--- config.mk ---
export PLATFORM = asap7
export DESIGN_NAME = divider_fp
export DESIGN_NICKNAME = d
export VERILOG_FILES = /design/src/rtl/divider_fp.sv
export SDC_FILE = /design/constraint.sdc
export NUM_CORES = 1
export LEC_CHECK = 0
export ABC_AREA = 1
export BUFFER_PORTS_ARGS = -buffer_cell BUFx2_ASAP7_75t_R
export CAP_MARGIN = 10
export CORE_MARGIN = 1
export CORE_UTILIZATION = 50
export CORNER = BC
export DETAILED_ROUTE_END_ITERATION = 10
export HOLD_SLACK_MARGIN = 12.0
export PLACE_DENSITY = 0.84
export SLEW_MARGIN = 20
export SYNTH_ARGS = -nofsm -noshare
export SYNTH_HDL_FRONTEND = slang
export SYNTH_SLANG_ARGS = --single-unit
--- constraint.sdc ---
# times in ps, capacitances in fF
create_clock -name i_clk -period 320 [get_ports i_clk]
set_clock_uncertainty 5 [all_clocks]
set_input_delay 80 -clock i_clk [delete_from_list [all_inputs] [get_ports i_clk]]
set_output_delay 80 -clock i_clk [all_outputs]
set_load 10 [all_outputs]
--- src/rtl/divider_fp.sv ---
`default_nettype none
// ============================================================================
// Module   : divider_fp
// Brief    : Multi-cycle IEEE-754-style FP divider, restoring 1-bit/cycle
//            mantissa divide, round-to-nearest-even, start/done handshake.
// Revision : 1.0
// ============================================================================
module divider_fp #(
    parameter int SIZE     = 32,
    parameter int EXPONENT = 5 + ($clog2(SIZE) - 4) * 3,
    parameter int FRACTION = SIZE - EXPONENT - 1,
    parameter int BIAS     = 2**(EXPONENT - 1) - 1
) (
    input  logic            i_clk,
    input  logic            i_rst,
    input  logic            i_start,
    input  logic [SIZE-1:0] i_A,
    input  logic [SIZE-1:0] i_B,
    output logic [SIZE-1:0] o_result,
    output logic            o_done,
    output logic            o_busy,
    output logic [3:0]      o_flags
);
    localparam int ITERS = FRACTION + 4;
    localparam int MW    = FRACTION + 1;
    localparam int RW    = FRACTION + 2;
    localparam int EW    = EXPONENT + 2;
    localparam int CW    = $clog2(ITERS);
    localparam logic [CW-1:0] LAST_CNT = CW'(ITERS - 2);
    localparam logic [EW-2:0] EXP_INF  = (EW-1)'(2**EXPONENT - 1);

    typedef enum logic [2:0] {
        S_IDLE   = 3'd0,
        S_LOAD   = 3'd1,
        S_DIVIDE = 3'd2,
        S_NORM   = 3'd3,
        S_ROUND  = 3'd4,
        S_DONE   = 3'd5
    } state_t;

    state_t          state_q, state_d;
    logic            sign_q, sign_d;
    logic [EW-1:0]   exp_q, exp_d;
    logic [MW-1:0]   mb_q, mb_d;
    logic [RW-1:0]   rem_q, rem_d;
    logic [ITERS-1:0] quo_q, quo_d;
    logic [CW-1:0]   cnt_q, cnt_d;
    logic [MW-1:0]   mant_q, mant_d;
    logic            guard_q, guard_d;
    logic            round_q, round_d;
    logic            sticky_q, sticky_d;
    logic [SIZE-1:0] result_q, result_d;
    logic [3:0]      flags_q, flags_d;

    logic                w_sign_a, w_sign_b, w_sign;
    logic [EXPONENT-1:0] w_exp_a, w_exp_b;
    logic [FRACTION-1:0] w_frac_a, w_frac_b;
    logic                w_zero_a, w_zero_b, w_inf_a, w_inf_b, w_nan_a, w_nan_b;

    assign {w_sign_a, w_exp_a, w_frac_a} = i_A;
    assign {w_sign_b, w_exp_b, w_frac_b} = i_B;
    assign w_sign   = w_sign_a ^ w_sign_b;
    assign w_zero_a = (w_exp_a == '0);
    assign w_zero_b = (w_exp_b == '0);
    assign w_inf_a  = (&w_exp_a) && (w_frac_a == '0);
    assign w_inf_b  = (&w_exp_b) && (w_frac_b == '0);
    assign w_nan_a  = (&w_exp_a) && (|w_frac_a);
    assign w_nan_b  = (&w_exp_b) && (|w_frac_b);

    // The first restoring step runs in LOAD straight off the operand ports.
    logic [RW-1:0] w_rem_cur, w_rem_sub, w_rem_nxt;
    logic [MW-1:0] w_mb_cur;
    logic          w_qbit;

    always_comb begin
        if (state_q == S_LOAD) begin
            w_rem_cur = {2'b01, w_frac_a};
            w_mb_cur  = {1'b1, w_frac_b};
        end else begin
            w_rem_cur = rem_q;
            w_mb_cur  = mb_q;
        end
        w_qbit    = (w_rem_cur >= {1'b0, w_mb_cur});
        w_rem_sub = w_qbit ? (w_rem_cur - {1'b0, w_mb_cur}) : w_rem_cur;
        w_rem_nxt = w_rem_sub << 1;
    end

    logic                w_inc;
    logic [MW:0]         w_mant_r;
    logic [FRACTION-1:0] w_frac_f;
    logic [EW-1:0]       w_exp_f;
    logic                w_ovf, w_unf;

    always_comb begin
        w_inc    = guard_q & (round_q | sticky_q | mant_q[0]);
        w_mant_r = {1'b0, mant_q} + (MW+1)'(w_inc);
        w_frac_f = w_mant_r[MW] ? w_mant_r[FRACTION:1] : w_mant_r[FRACTION-1:0];
        w_exp_f  = w_mant_r[MW] ? (exp_q + EW'(1)) : exp_q;
        w_ovf    = !w_exp_f[EW-1] && (w_exp_f[EW-2:0] >= EXP_INF);
        w_unf    = w_exp_f[EW-1] || (w_exp_f == '0);
    end

    always_comb begin
        state_d  = state_q;
        sign_d   = sign_q;
        exp_d    = exp_q;
        mb_d     = mb_q;
        rem_d    = rem_q;
        quo_d    = quo_q;
        cnt_d    = cnt_q;
        mant_d   = mant_q;
        guard_d  = guard_q;
        round_d  = round_q;
        sticky_d = sticky_q;
        result_d = result_q;
        flags_d  = flags_q;
        case (state_q)
            S_IDLE: begin
                if (i_start) begin
                    state_d = S_LOAD;
                    flags_d = '0;
                end
            end
            S_LOAD: begin
                sign_d  = w_sign;
                exp_d   = EW'(w_exp_a) - EW'(w_exp_b) + EW'(BIAS);
                mb_d    = {1'b1, w_frac_b};
                rem_d   = w_rem_nxt;
                quo_d   = {{(ITERS-1){1'b0}}, w_qbit};
                cnt_d   = '0;
                state_d = S_DONE;
                if (w_nan_a || w_nan_b || (w_zero_a && w_zero_b) || (w_inf_a && w_inf_b)) begin
                    result_d = {1'b0, {EXPONENT{1'b1}}, 1'b1, {(FRACTION-1){1'b0}}};
                    flags_d  = 4'b1000;
                end else if (w_zero_b) begin
                    result_d = {w_sign, {EXPONENT{1'b1}}, {FRACTION{1'b0}}};
                    flags_d  = 4'b0100;
                end else if (w_inf_a) begin
                    result_d = {w_sign, {EXPONENT{1'b1}}, {FRACTION{1'b0}}};
                end else if (w_zero_a || w_inf_b) begin
                    result_d = {w_sign, {(SIZE-1){1'b0}}};
                end else begin
                    state_d = S_DIVIDE;
                end
            end
            S_DIVIDE: begin
                rem_d = w_rem_nxt;
                quo_d = {quo_q[ITERS-2:0], w_qbit};
                cnt_d = cnt_q + CW'(1);
                if (cnt_q == LAST_CNT) begin
                    state_d = S_NORM;
                end
            end
            S_NORM: begin
                // Quotient is in (0.5, 2): at most one left shift normalizes it.
                if (quo_q[ITERS-1]) begin
                    mant_d   = quo_q[ITERS-1 -: MW];
                    guard_d  = quo_q[2];
                    round_d  = quo_q[1];
                    sticky_d = quo_q[0] | (|rem_q);
                end else begin
                    mant_d   = quo_q[ITERS-2 -: MW];
                    guard_d  = quo_q[1];
                    round_d  = quo_q[0];
                    sticky_d = |rem_q;
                    exp_d    = exp_q - EW'(1);
                end
                state_d = S_ROUND;
            end
            S_ROUND: begin
                if (w_ovf) begin
                    result_d = {sign_q, {EXPONENT{1'b1}}, {FRACTION{1'b0}}};
                end else if (w_unf) begin
                    result_d = {sign_q, {(SIZE-1){1'b0}}};
                end else begin
                    result_d = {sign_q, w_exp_f[EXPONENT-1:0], w_frac_f};
                end
                flags_d = {2'b00, w_ovf, w_unf && !w_ovf};
                state_d = S_DONE;
            end
            S_DONE: begin
                state_d = S_IDLE;
            end
            default: begin
                state_d = S_IDLE;
            end
        endcase
    end

    always_ff @(posedge i_clk) begin
        if (i_rst) begin
            state_q  <= S_IDLE;
            sign_q   <= 1'b0;
            exp_q    <= '0;
            mb_q     <= '0;
            rem_q    <= '0;
            quo_q    <= '0;
            cnt_q    <= '0;
            mant_q   <= '0;
            guard_q  <= 1'b0;
            round_q  <= 1'b0;
            sticky_q <= 1'b0;
            result_q <= '0;
            flags_q  <= '0;
        end else begin
            state_q  <= state_d;
            sign_q   <= sign_d;
            exp_q    <= exp_d;
            mb_q     <= mb_d;
            rem_q    <= rem_d;
            quo_q    <= quo_d;
            cnt_q    <= cnt_d;
            mant_q   <= mant_d;
            guard_q  <= guard_d;
            round_q  <= round_d;
            sticky_q <= sticky_d;
            result_q <= result_d;
            flags_q  <= flags_d;
        end
    end

    assign o_result = result_q;
    assign o_flags  = flags_q;
    assign o_done   = (state_q == S_DONE);
    assign o_busy   = (state_q != S_IDLE);

endmodule
`default_nettype wire

# Word-level counts from Yosys, hierarchy flattened
# Index checks and enable logic that the tools add are counted.
[op_classes] order_cmp=2 eq_ne=11 addsub=7 div_mod_pow=0 shift=0 n_reduce_logical=36 bitwise_logic=5 multipliers=0 muxes=31
[op_table] operator="32-bit 2-to-1 mux" count=4
[op_table] operator="24-bit 2-to-1 mux" count=3
[op_table] operator="32-bit case mux with 2 select lines" count=1
[op_table] operator="31-bit 2-to-1 mux" count=2
[op_table] operator="27-bit case mux with 2 select lines" count=1
[op_table] operator="23-bit zero test" count=2
[op_table] operator="23-bit OR reduction" count=2
[op_table] operator="24-bit by 1-bit adder with 25-bit output" count=1
[op_table] operator="25-bit by 24-bit greater-or-equal comparator with 1-bit output" count=1
[op_table] operator="25-bit 2-to-1 mux" count=1
[op_table] operator="24-bit OR reduction" count=1
[op_table] operator="24-bit subtractor" count=1
[op_table] operator="23-bit 2-to-1 mux" count=1
[op_table] operator="10-bit 2-to-1 mux" count=2
[op_table] operator="10-bit case mux with 2 select lines" count=1
[op_table] operator="3-bit 2-to-1 mux" count=6
[op_table] operator="8-bit zero test" count=2
[op_table] operator="8-bit AND reduction" count=2
[op_table] operator="3-bit case mux with 5 select lines" count=1
[op_table] operator="4-bit 2-to-1 mux" count=3
[op_table] operator="4-bit case mux with 3 select lines" count=1
[op_table] operator="10-bit by 1-bit adder with 10-bit output (second input constant)" count=1
[op_table] operator="9-bit by 8-bit adder with 10-bit output (second input constant)" count=1
[op_table] operator="10-bit zero test" count=1
[op_table] operator="25 further kinds" count=50
[totals] mem_bits_rw=0 memories=0 reg_bits=157 latch_bits=0 out_inout_bits=38 rom_bits=0 input_bits=67

# Logic depth before layout (Yosys ltp)
# Gate-level depths: netlist of the first run.
[logic_depth] depth_word=10 depth_mapped=19 depth_no_buf=16

# Worst setup path after synthesis of the first run
# No wires, ideal clock.
[synth_path] path_type="register to register" startpoint="reg state_q[2]" endpoint="reg rem_q[11]" setup_time_ps=15.2 setup_slack_ps=-13.3 t_required_ps=299.8 arrival_ps=313.0 synth_period_minus_slack_ps=333.3 path_buffers=2 stages_incl_launch_ff=17 path_cell_list="DFFHQNx1 INVx2 NOR2x2 BUFx6f BUFx3 NAND3x1 NAND2x1 INVx1 FAx1 INVx1 AOI21x1 OAI21x1 OAI21x1 AOI21x1 XOR2x2 NAND2x1 AOI21x1"
[synth_via] elab_chain_cells=4 elab_cells_between_ends=8 cone_classes="add/sub: 1; order compare: 1; eq/ne: 2; mux: 3; reduce/logical: 1"
[synth_lines] element="start: declaration" line_no="41" rtl="state_t state_q, state_d;"
[synth_lines] element="start signal: assignment" line_no="206" rtl="state_q <= state_d;"
[synth_lines] element="3-bit by 1-bit == test with 1-bit output" line_no="76, 117"
[synth_lines] element="25-bit 2-to-1 mux / 24-bit 2-to-1 mux (equally long branches)"
[synth_lines] element="24-bit subtractor / 25-bit by 24-bit greater-or-equal comparator with 1-bit output (equally long branches)" line_no="84, 83"
[synth_lines] element="24-bit 2-to-1 mux" line_no="84" rtl="w_rem_sub = w_qbit ? (w_rem_cur - {1'b0, w_mb_cur}) : w_rem_cur;"
[synth_lines] element="end signal: assignment" line_no="210" rtl="rem_q <= rem_d;"
[synth_lines] element="end: declaration" line_no="45" rtl="logic [RW-1:0] rem_q, rem_d;"
# Parallel ways exist; a longest one is shown, timed or not.
# A chain may end at the register's enable or synchronous reset.

# Final worst setup path of the first run
[layout_path] startpoint="reg state_q[0]" endpoint="reg rem_q[6]"
# Same word-level chain as after synthesis.

==> Implementation_results.wiki, run 1 <==
{| class="wikitable"
! Metric !! Value
|-
| Ratio of cells with drive above 1 in the final layout || 32.8%
|-
| Port Buffer Count || 104
|-
| Overall die height || 21.3 µm
|-
| Post-synth cell types || 37
|-
| Combinational group share of total power || 67.3%
|-
| Sequential Power Share || 18.5%
|-
| Switching share of power || 45.8%
|-
| Largest stage delay on the critical path || 54 ps
|-
| Fraction of the cycle the final worst path needs || 102%
|-
| Post-placement cell area || 211 µm²
|-
| Actual transition at the worst max-transition pin || 290 ps
|-
| Clock root buffer master || BUFx4_ASAP7_75t_R
|-
| Vias per std cell || 7.07
|-
| Syn_nets || 1,667
|-
| Effective utilization at floorplan || 50.4%
|-
| Post-route ant nets || 0
|-
| Post-CTS Hold Buffers || 0
|-
| Clock-pin slew on the worst setup and hold paths || 15 ps
|-
| Floorplan die area || 453 µm²
|-
| CP arrival || 376 ps
|-
| Violations in the final reports || setup timing
|-
| Rows || 71
|-
| Synth warn || 1
|-
| Synth Flop Type || DFFHQNx1_ASAP7_75t_R
|-
| Setup slack of the most critical reg-to-reg path || -6 ps
|-
| Number of buffers and inverters on the critical path || 4
|-
| # Max-Cap Violations || 0
|-
| Starting DRC count in detailed routing || 167
|-
| Total clock sinks || 157
|-
| Register area share after synthesis || 24.6%
|-
| Slowest cell on crit path || DFFHQNx2_ASAP7_75t_R
|-
| List of cells traversed by the critical path || NOR2x2 > NAND2x2 > BUFx6f > BUFx6f > OAI21x1 > XNOR2x2 > NAND2x2 > NOR2x2 > AND2x4 > NAND2x2 > NOR2x2 > NOR2x2 > INVx4 > BUFx6f > OR2x2 > AOI21x1
|-
| Synth async-reset ratio || 0%
|-
| Outcome || finished with violations
|-
| Cell depth of the worst hold path || 3
|-
| Internal Pwr Total || 2.85 mW
|-
| Mean area per synthesized cell || 0.116 µm²
|-
| Min-delay worst type || in2reg
|-
| Setup slack of the critical path after layout || -6.30 ps
|-
| Worst supply voltage drop on vdd || 8.08 mV
|-
| Critical Path Source Type || flop
|-
| Layout overhead on the synthesized area || 18.9%
|-
| CTS tree || built
|-
| Worst max-slew margin expressed relative to the limit || 9.27%
|-
| Setup Crit Path Kind || reg2reg
|-
| Cell class contributing the biggest share of worst-path delay || simple AND/OR/NAND/NOR gates
|-
| Number of nets in the final layout || 1,936
|-
| Post-route total power || 5.26 mW
|-
| Final number of hold-violating endpoints || 0
|-
| Combined global-route utilization of all metal layers || 10.8%
|-
| Critical path required time || 370 ps
|-
| Crit-path max FO || 8
|-
| Count of cells along the worst register-to-register path || 16
|-
| Origin of the critical flop-to-flop path || state_q[0]
|-
| Clk pwr share || 14.2%
|-
| Mapped cell area || 186 µm²
|-
| Max Clk Rate || 3.06 GHz
|-
| Slew Limit Fails || 0
|-
| Die width || 21.3 µm
|-
| Max clock buf depth || 2
|-
| Setup repair after global routing missed its margin || yes
|-
| Crit path capture type || flop
|-
| Number of antenna cells inserted || 0
|-
| Total grt overflow || 0
|-
| Synth Instances || 1,597
|-
| WL final || 4050 µm
|-
| Skew-Pair Late Insertion Delay || 67 ps
|-
| Area of the core || 369 µm²
|-
| Endpoint of the worst hold-timing path || mb_q[5]
|-
| Filler instances || 1,665
|-
| First-pass GRT wire length || 6430 µm
|-
| Number of global-route vias before repair || 13,549
|-
| First-pass iteration count of the detailed router || 4
|-
| Endpoints failing setup || 24
|-
| Cell area power density || 23,800 nW/µm²
|-
| Final critical path time including I/O delays and setup || 326 ps
|-
| Wirelength per Cell || 2.00 µm
|-
| Capture point of the worst reg-to-reg path || rem_q[6]
|-
| Number of I/O pins || 105
|-
| Via total after detailed routing || 14,298
|-
| Placed wire-length estimate after detailed placement || 3130 µm
|-
| RePlAce Congestion || 0.611
|-
| Pin count of the biggest net entering global routing || 86
|-
| Number of CTS-inserted buffers || 17
|-
| Static leakage || 147 nW
|-
| Remaining DRCs || 0
|-
| Switching power total || 2.41 mW
|-
| Number of synthesized register bits || 157
|-
| # H-tree levels || 4
|-
| Most prevalent standard cell on the critical path || NOR2x2_ASAP7_75t_R
|-
| Final design instance area without fill || 221 µm²
|-
| Hold Startpoint || i_B[5]
|}
-- worst max-delay path by stage --
stage / cells past startpoint / slack, ps / endpoint / start
floorplan: 17 / -7 / rem_q[3] / state_q[0]
detailed placement: 15 / -10 / exp_q[7] / i_B[23]
global route: 17 / -15 / rem_q[19] / state_q[2]
finish: 16 / -6 / rem_q[6] / state_q[0]
global placement: 15 / -7 / exp_q[7] / i_B[23]
CTS: 17 / 1 / rem_q[19] / state_q[2]
-- layout make-up --
type / count / area [µm²] / area share (%)
Tap cell: 142 / 4.14 / 1.87
Inverter: 238 / 10.6 / 4.82
Clock inverter: 12 / 2.60 / 1.18
Timing Repair Buffer: 328 / 29.6 / 13.4
Multi-Input combinational cell: 1124 / 124 / 56.1
Clock buffer: 20 / 4.11 / 1.86
Sequential cell: 157 / 45.8 / 20.7
-- worst min-delay path: cells and delay by family --
family | cells | cell delay [ps]
AOI/OAI and AO/OA | 1 | 12
buffers and inverters | 1 | 13
and+or+nand+nor | 1 | 6
-- repair_timing --
item | CTS | global route
endpoints found under the setup margin | 11 | 44
setup buffers | 1 | 23
gates cloned | 0 | 3
gates resized for setup | 1 | 28
pin swaps | 2 | 23
-- per-layer routing --
layer	up-vias	GRT usage [%]	wire [µm]
M5	2	2.34	107
M3	760	24.1	2160
M4	101	2.22	400
M1	5737	-	-
M7	-	0	0
M2	7698	23.3	1380
M6	0	0	3
-- logic make-up (layout without fill, tap and decap cells) --
group	count (synthesis)	count (layout)	share of synthesized area, %
flops	157	157	24.6
xor+xnor	77	77	6.65
simple gates	533	533	28.3
fa+ha+maj	4	4	0.400
buf+inv	316	598	9.39
compound gates	510	510	30.6
-- cells in the mapped netlist (all sizes together) (42+ instances only) --
cell    number  area share, %
BUF         78            3.7
OA21        42            2.3
XOR2        55            4.7
NAND3       49            4.2
NOR2       146            7.1
AND2        65            3.1
INV        238            5.7
OAI21      173             11
NAND2      183            9.0
DFFHQN     157             25
AO21        91            4.3
AOI21      165             10
-- state kept, by name (all words and copies together) (netlist names) --
register / flops
cnt_q: 5
exp_q: 10
guard_q: 1
mant_q: 24
mb_q: 24
o_flags: 4
o_result: 32
quo_q: 27
rem_q: 24
round_q: 1
sign_q: 1
state_q: 3
sticky_q: 1
-- power groups by stage --
stage | registers, mW | clock network, mW | logic, mW
3_5_place_dp | 0.994 | 0 | 3.36
4_1_cts | 0.969 | 0.750 | 3.38
2_1_floorplan | 0.981 | 0 | 2.59
6_report | 0.972 | 0.747 | 3.54
5_1_grt | 0.976 | 0.774 | 3.65
3_3_place_gp | 0.993 | 0 | 3.32
-- cells in the final DEF (no fill, tap or decap), types with 4 or more instances in the layout --
master                netlist  layout
INVx1_ASAP7_75t_R         232     228
BUFx3_ASAP7_75t_R           8     187
OAI21x1_ASAP7_75t_R       173     173
AOI21x1_ASAP7_75t_R       165     165
NAND2x1_ASAP7_75t_R       170     160
DFFHQNx1_ASAP7_75t_R      157     154
NOR2x1_ASAP7_75t_R        140     134
BUFx2_ASAP7_75t_R          57     106
AO21x1_ASAP7_75t_R         91      91
AND2x2_ASAP7_75t_R         65      63
XOR2x2_ASAP7_75t_R         55      55
NAND3x1_ASAP7_75t_R        49      48
OA21x2_ASAP7_75t_R         42      42
BUFx6f_ASAP7_75t_R          9      30
AO22x1_ASAP7_75t_R         27      27
AND3x1_ASAP7_75t_R         24      24
NAND2x2_ASAP7_75t_R        13      23
XNOR2x2_ASAP7_75t_R        22      22
OR4x1_ASAP7_75t_R          20      20
BUFx10_ASAP7_75t_R          0      17
OR2x2_ASAP7_75t_R          14      14
NOR2x2_ASAP7_75t_R          6      12
AND4x1_ASAP7_75t_R         12      12
NOR3x1_ASAP7_75t_R         10       9
INVx2_ASAP7_75t_R           5       6
OA211x2_ASAP7_75t_R         6       6
AND5x1_ASAP7_75t_R          6       6
INVx3_ASAP7_75t_R           0       4
OR3x1_ASAP7_75t_R           4       4
-- stage by stage --
| stage | hold slack [ps] | utilization (%) | setup slack [ps] | instances | setup TNS, ps |
|---|---|---|---|---|---|
| 2_1_floorplan | 35.5 | - | -6.52 | 1597 | -112 |
| 3_3_place_gp | 37.0 | 57.1 | -6.63 | 1962 | -21.9 |
| 3_5_place_dp | 37.6 | 57.1 | -10.3 | 1962 | -74.8 |
| 4_1_cts | 27.4 | 59.0 | 1.41 | 1995 | 0 |
| 5_1_grt | 27.7 | 59.9 | -15.0 | 2021 | -309 |
| 6_report | 29.8 | 59.9 | -6.30 | 2021 | -77.4 |
No activity file was read; power rests on OpenSTA's default activity.
==> run 2, diff against run 1 <==
--- a/config.mk
+++ b/config.mk
@@ -8,3 +8,3 @@
 export ABC_AREA = 1
-export BUFFER_PORTS_ARGS = -buffer_cell BUFx2_ASAP7_75t_R
+export BUFFER_PORTS_ARGS = -buffer_cell BUFx4_ASAP7_75t_R
 export CAP_MARGIN = 10
==> constraint.sdc (replaced) <==
# times in ps, capacitances in fF
create_clock -name i_clk -period 320 [get_ports i_clk]
set_clock_uncertainty 5 [all_clocks]
set_input_delay 64 -clock i_clk [delete_from_list [all_inputs] [get_ports i_clk]]
set_output_delay 64 -clock i_clk [all_outputs]
set_load 10 [all_outputs]
==> Implementation_results.wiki, run 2 (synthesis gave the netlist of run 1 again) <==
{| class="wikitable"
! Metric !! Value
|-
| Outcome || finished with violations
|-
| Violations in the final reports || setup timing
|-
| Clock root buffer master || BUFx4_ASAP7_75t_R
|-
| WL final || 4130 µm
|-
| Placed wire-length estimate after detailed placement || 3190 µm
|-
| Die width || 21.3 µm
|-
| Floorplan die area || 453 µm²
|-
| Worst max-slew margin expressed relative to the limit || 59.5%
|-
| Final number of hold-violating endpoints || 0
|-
| Remaining DRCs || 0
|-
| Cell area power density || 23,700 nW/µm²
|-
| Rows || 71
|-
| Leading cell type in the layout, fill and taps excluded || INVx1_ASAP7_75t_R
|-
| Actual transition at the worst max-transition pin || 130 ps
|-
| Starting DRC count in detailed routing || 177
|-
| Crit path capture type || flop
|-
| Final design instance area without fill || 223 µm²
|-
| Ratio of cells with drive above 1 in the final layout || 32.5%
|-
| Largest stage delay on the critical path || 55 ps
|-
| Static leakage || 149 nW
|-
| Slew Limit Fails || 0
|-
| # H-tree levels || 4
|-
| Max clock buf depth || 2
|-
| Number of buffers and inverters on the critical path || 4
|-
| Clock-pin slew on the worst setup and hold paths || 16 ps
|-
| Number of I/O pins || 105
|-
| Number of global-route vias before repair || 13,377
|-
| Post-placement cell area || 212 µm²
|-
| Fraction of the cycle the final worst path needs || 101%
|-
| CP arrival || 376 ps
|-
| Post-route ant nets || 0
|-
| Critical Path Source Type || flop
|-
| Critical path required time || 372 ps
|-
| Origin of the critical flop-to-flop path || state_q[1]
|-
| Hold Startpoint || i_B[5]
|-
| Cell depth of the worst hold path || 3
|-
| Overall die height || 21.3 µm
|-
| Count of cells along the worst register-to-register path || 14
|-
| Number of CTS-inserted buffers || 17
|-
| First-pass GRT wire length || 6430 µm
|-
| Number of antenna cells inserted || 0
|-
| Port Buffer Count || 104
|-
| Via total after detailed routing || 14,315
|-
| Post-route total power || 5.28 mW
|-
| # Max-Cap Violations || 0
|-
| Wirelength per Cell || 2.06 µm
|-
| List of cells traversed by the critical path || INVx4 > BUFx6f > OAI21x1 > NAND2x1 > XNOR2x2 > NAND2x1 > NOR2x1 > AOI21x1 > NOR2x2 > NOR2x2 > INVx4 > BUFx6f > OR2x2 > AOI21x1
|-
| Max reg flops || 32
|-
| Endpoints failing setup || 12
|-
| CTS tree || built
|-
| Setup Crit Path Kind || reg2reg
|-
| Capture point of the worst reg-to-reg path || rem_q[10]
|-
| Number of nets in the final layout || 1,921
|-
| Endpoint of the worst hold-timing path || mb_q[5]
|-
| Total length of routed M3 wires || 2210 µm
|-
| Skew-Pair Late Insertion Delay || 67 ps
|-
| Combined global-route utilization of all metal layers || 10.9%
|-
| Max Clk Rate || 3.09 GHz
|-
| M4 WL || 444 µm
|-
| Most frequent cells in the layout || INVx1_ASAP7_75t_R, BUFx3_ASAP7_75t_R, OAI21x1_ASAP7_75t_R, AOI21x1_ASAP7_75t_R, NAND2x1_ASAP7_75t_R
|-
| M2 routed wirelength after detailed routing || 1360 µm
|-
| Setup repair after global routing missed its margin || yes
|-
| Final critical path time including I/O delays and setup || 324 ps
|-
| First-pass iteration count of the detailed router || 4
|-
| Total clock sinks || 157
|-
| Vias per std cell || 7.14
|-
| Effective utilization at floorplan || 50.4%
|-
| Setup slack of the most critical reg-to-reg path || -4 ps
|-
| Total grt overflow || 0
|-
| Crit-path max FO || 36
|-
| Slowest cell on crit path || DFFHQNx2_ASAP7_75t_R
|-
| Pin count of the biggest net entering global routing || 53
|-
| Filler instances || 1,673
|-
| RePlAce Congestion || 0.618
|-
| Area of the core || 369 µm²
|-
| Setup slack of the critical path after layout || -3.81 ps
|-
| Layout overhead on the synthesized area || 20.0%
|-
| Worst supply voltage drop on vdd || 7.78 mV
|-
| Min-delay worst type || in2reg
|-
| Cell class contributing the biggest share of worst-path delay || simple AND/OR/NAND/NOR gates
|}
## run 2: cell count changes in the layout (fill, tap and decap cells not counted), moves of 3 or more
cell | previous run | this run
BUFx3_ASAP7_75t_R | 187 | 179
NAND2x2_ASAP7_75t_R | 23 | 28
BUFx2_ASAP7_75t_R | 106 | 0
BUFx4_ASAP7_75t_R | 1 | 105
NAND2x1_ASAP7_75t_R | 160 | 155
INVx3_ASAP7_75t_R | 4 | 1
BUFx6f_ASAP7_75t_R | 30 | 24
## run 2: layer usage
metal | global-route usage [%] | part of all wire (%) | up-vias
M1 | - | - | 5706
M2 | 22.7 | 33 | 7715
M3 | 24.2 | 53 | 793
M4 | 2.77 | 11 | 101
M5 | 2.73 | 2.8 | 0
M6 | 0 | 0 | 0
M7 | 0 | 0 | -
## run 2: report_power, final
part	leakage [nW]	internal [mW]	switching [mW]	total, mW
Combinational	118	1.57	1.98	3.55
Sequential	25.9	0.887	0.0849	0.972
Clock	5.08	0.351	0.402	0.753
Total	149	2.81	2.46	5.28
## run 2: how the worst max path moves through the flow
| stage | startpoint | endpoint | slack (ps) | cells after the start |
|---|---|---|---|---|
| floorplan | state_q[0] | rem_q[3] | -7 | 17 |
| global placement | state_q[2] | rem_q[7] | 2 | 16 |
| detailed placement | state_q[0] | rem_q[10] | -4 | 16 |
| CTS | state_q[2] | rem_q[10] | 2 | 18 |
| global route | state_q[0] | rem_q[16] | -10 | 17 |
| finish | state_q[1] | rem_q[10] | -4 | 14 |
## run 2: area by class of cell
cell class | instances | area [µm²] | area share [%]
clock inverter | 15 | 4.13 | 1.85
inverter | 238 | 10.6 | 4.77
clock buffer | 17 | 3.37 | 1.51
tap | 142 | 4.14 | 1.86
timing repair buffer | 313 | 30.9 | 13.9
sequential | 157 | 45.8 | 20.5
multi-input combinational | 1124 | 124 | 55.6
## run 2: through the flow
| stage | setup WS, ps | TNS [ps] | util, % | hold slack, ps | instances |
|---|---|---|---|---|---|
| finish | -3.81 | -17.0 | 60.5 | 16.5 | 2006 |
| global route | -10.3 | -197 | 60.5 | 13.6 | 2006 |
| CTS | 2.01 | 0 | 59.5 | 13.5 | 1980 |
| detailed placement | -3.75 | -42.0 | 57.4 | 37.9 | 1947 |
| global placement | 2.06 | 0 | 57.4 | 37.0 | 1947 |
| floorplan | -6.52 | -112 | - | 35.5 | 1597 |
## run 2: what timing repair did
action,in CTS,in global routing
resized for setup,3,30
setup buffers,1,21
endpoints found under the setup margin,13,54
hold buffers,0,0
cloned,0,5
pin swaps,0,33
## run 2: worst reg2reg max path, stage by stage (launching register included)
cell,delay [ps]
DFFHQNx2_ASAP7_75t_R,55
INVx4_ASAP7_75t_R,12
BUFx6f_ASAP7_75t_R,26
OAI21x1_ASAP7_75t_R,34
NAND2x1_ASAP7_75t_R,20
XNOR2x2_ASAP7_75t_R,30
NAND2x1_ASAP7_75t_R,14
NOR2x1_ASAP7_75t_R,15
AOI21x1_ASAP7_75t_R,18
NOR2x2_ASAP7_75t_R,13
NOR2x2_ASAP7_75t_R,14
INVx4_ASAP7_75t_R,13
BUFx6f_ASAP7_75t_R,18
OR2x2_ASAP7_75t_R,19
AOI21x1_ASAP7_75t_R,9
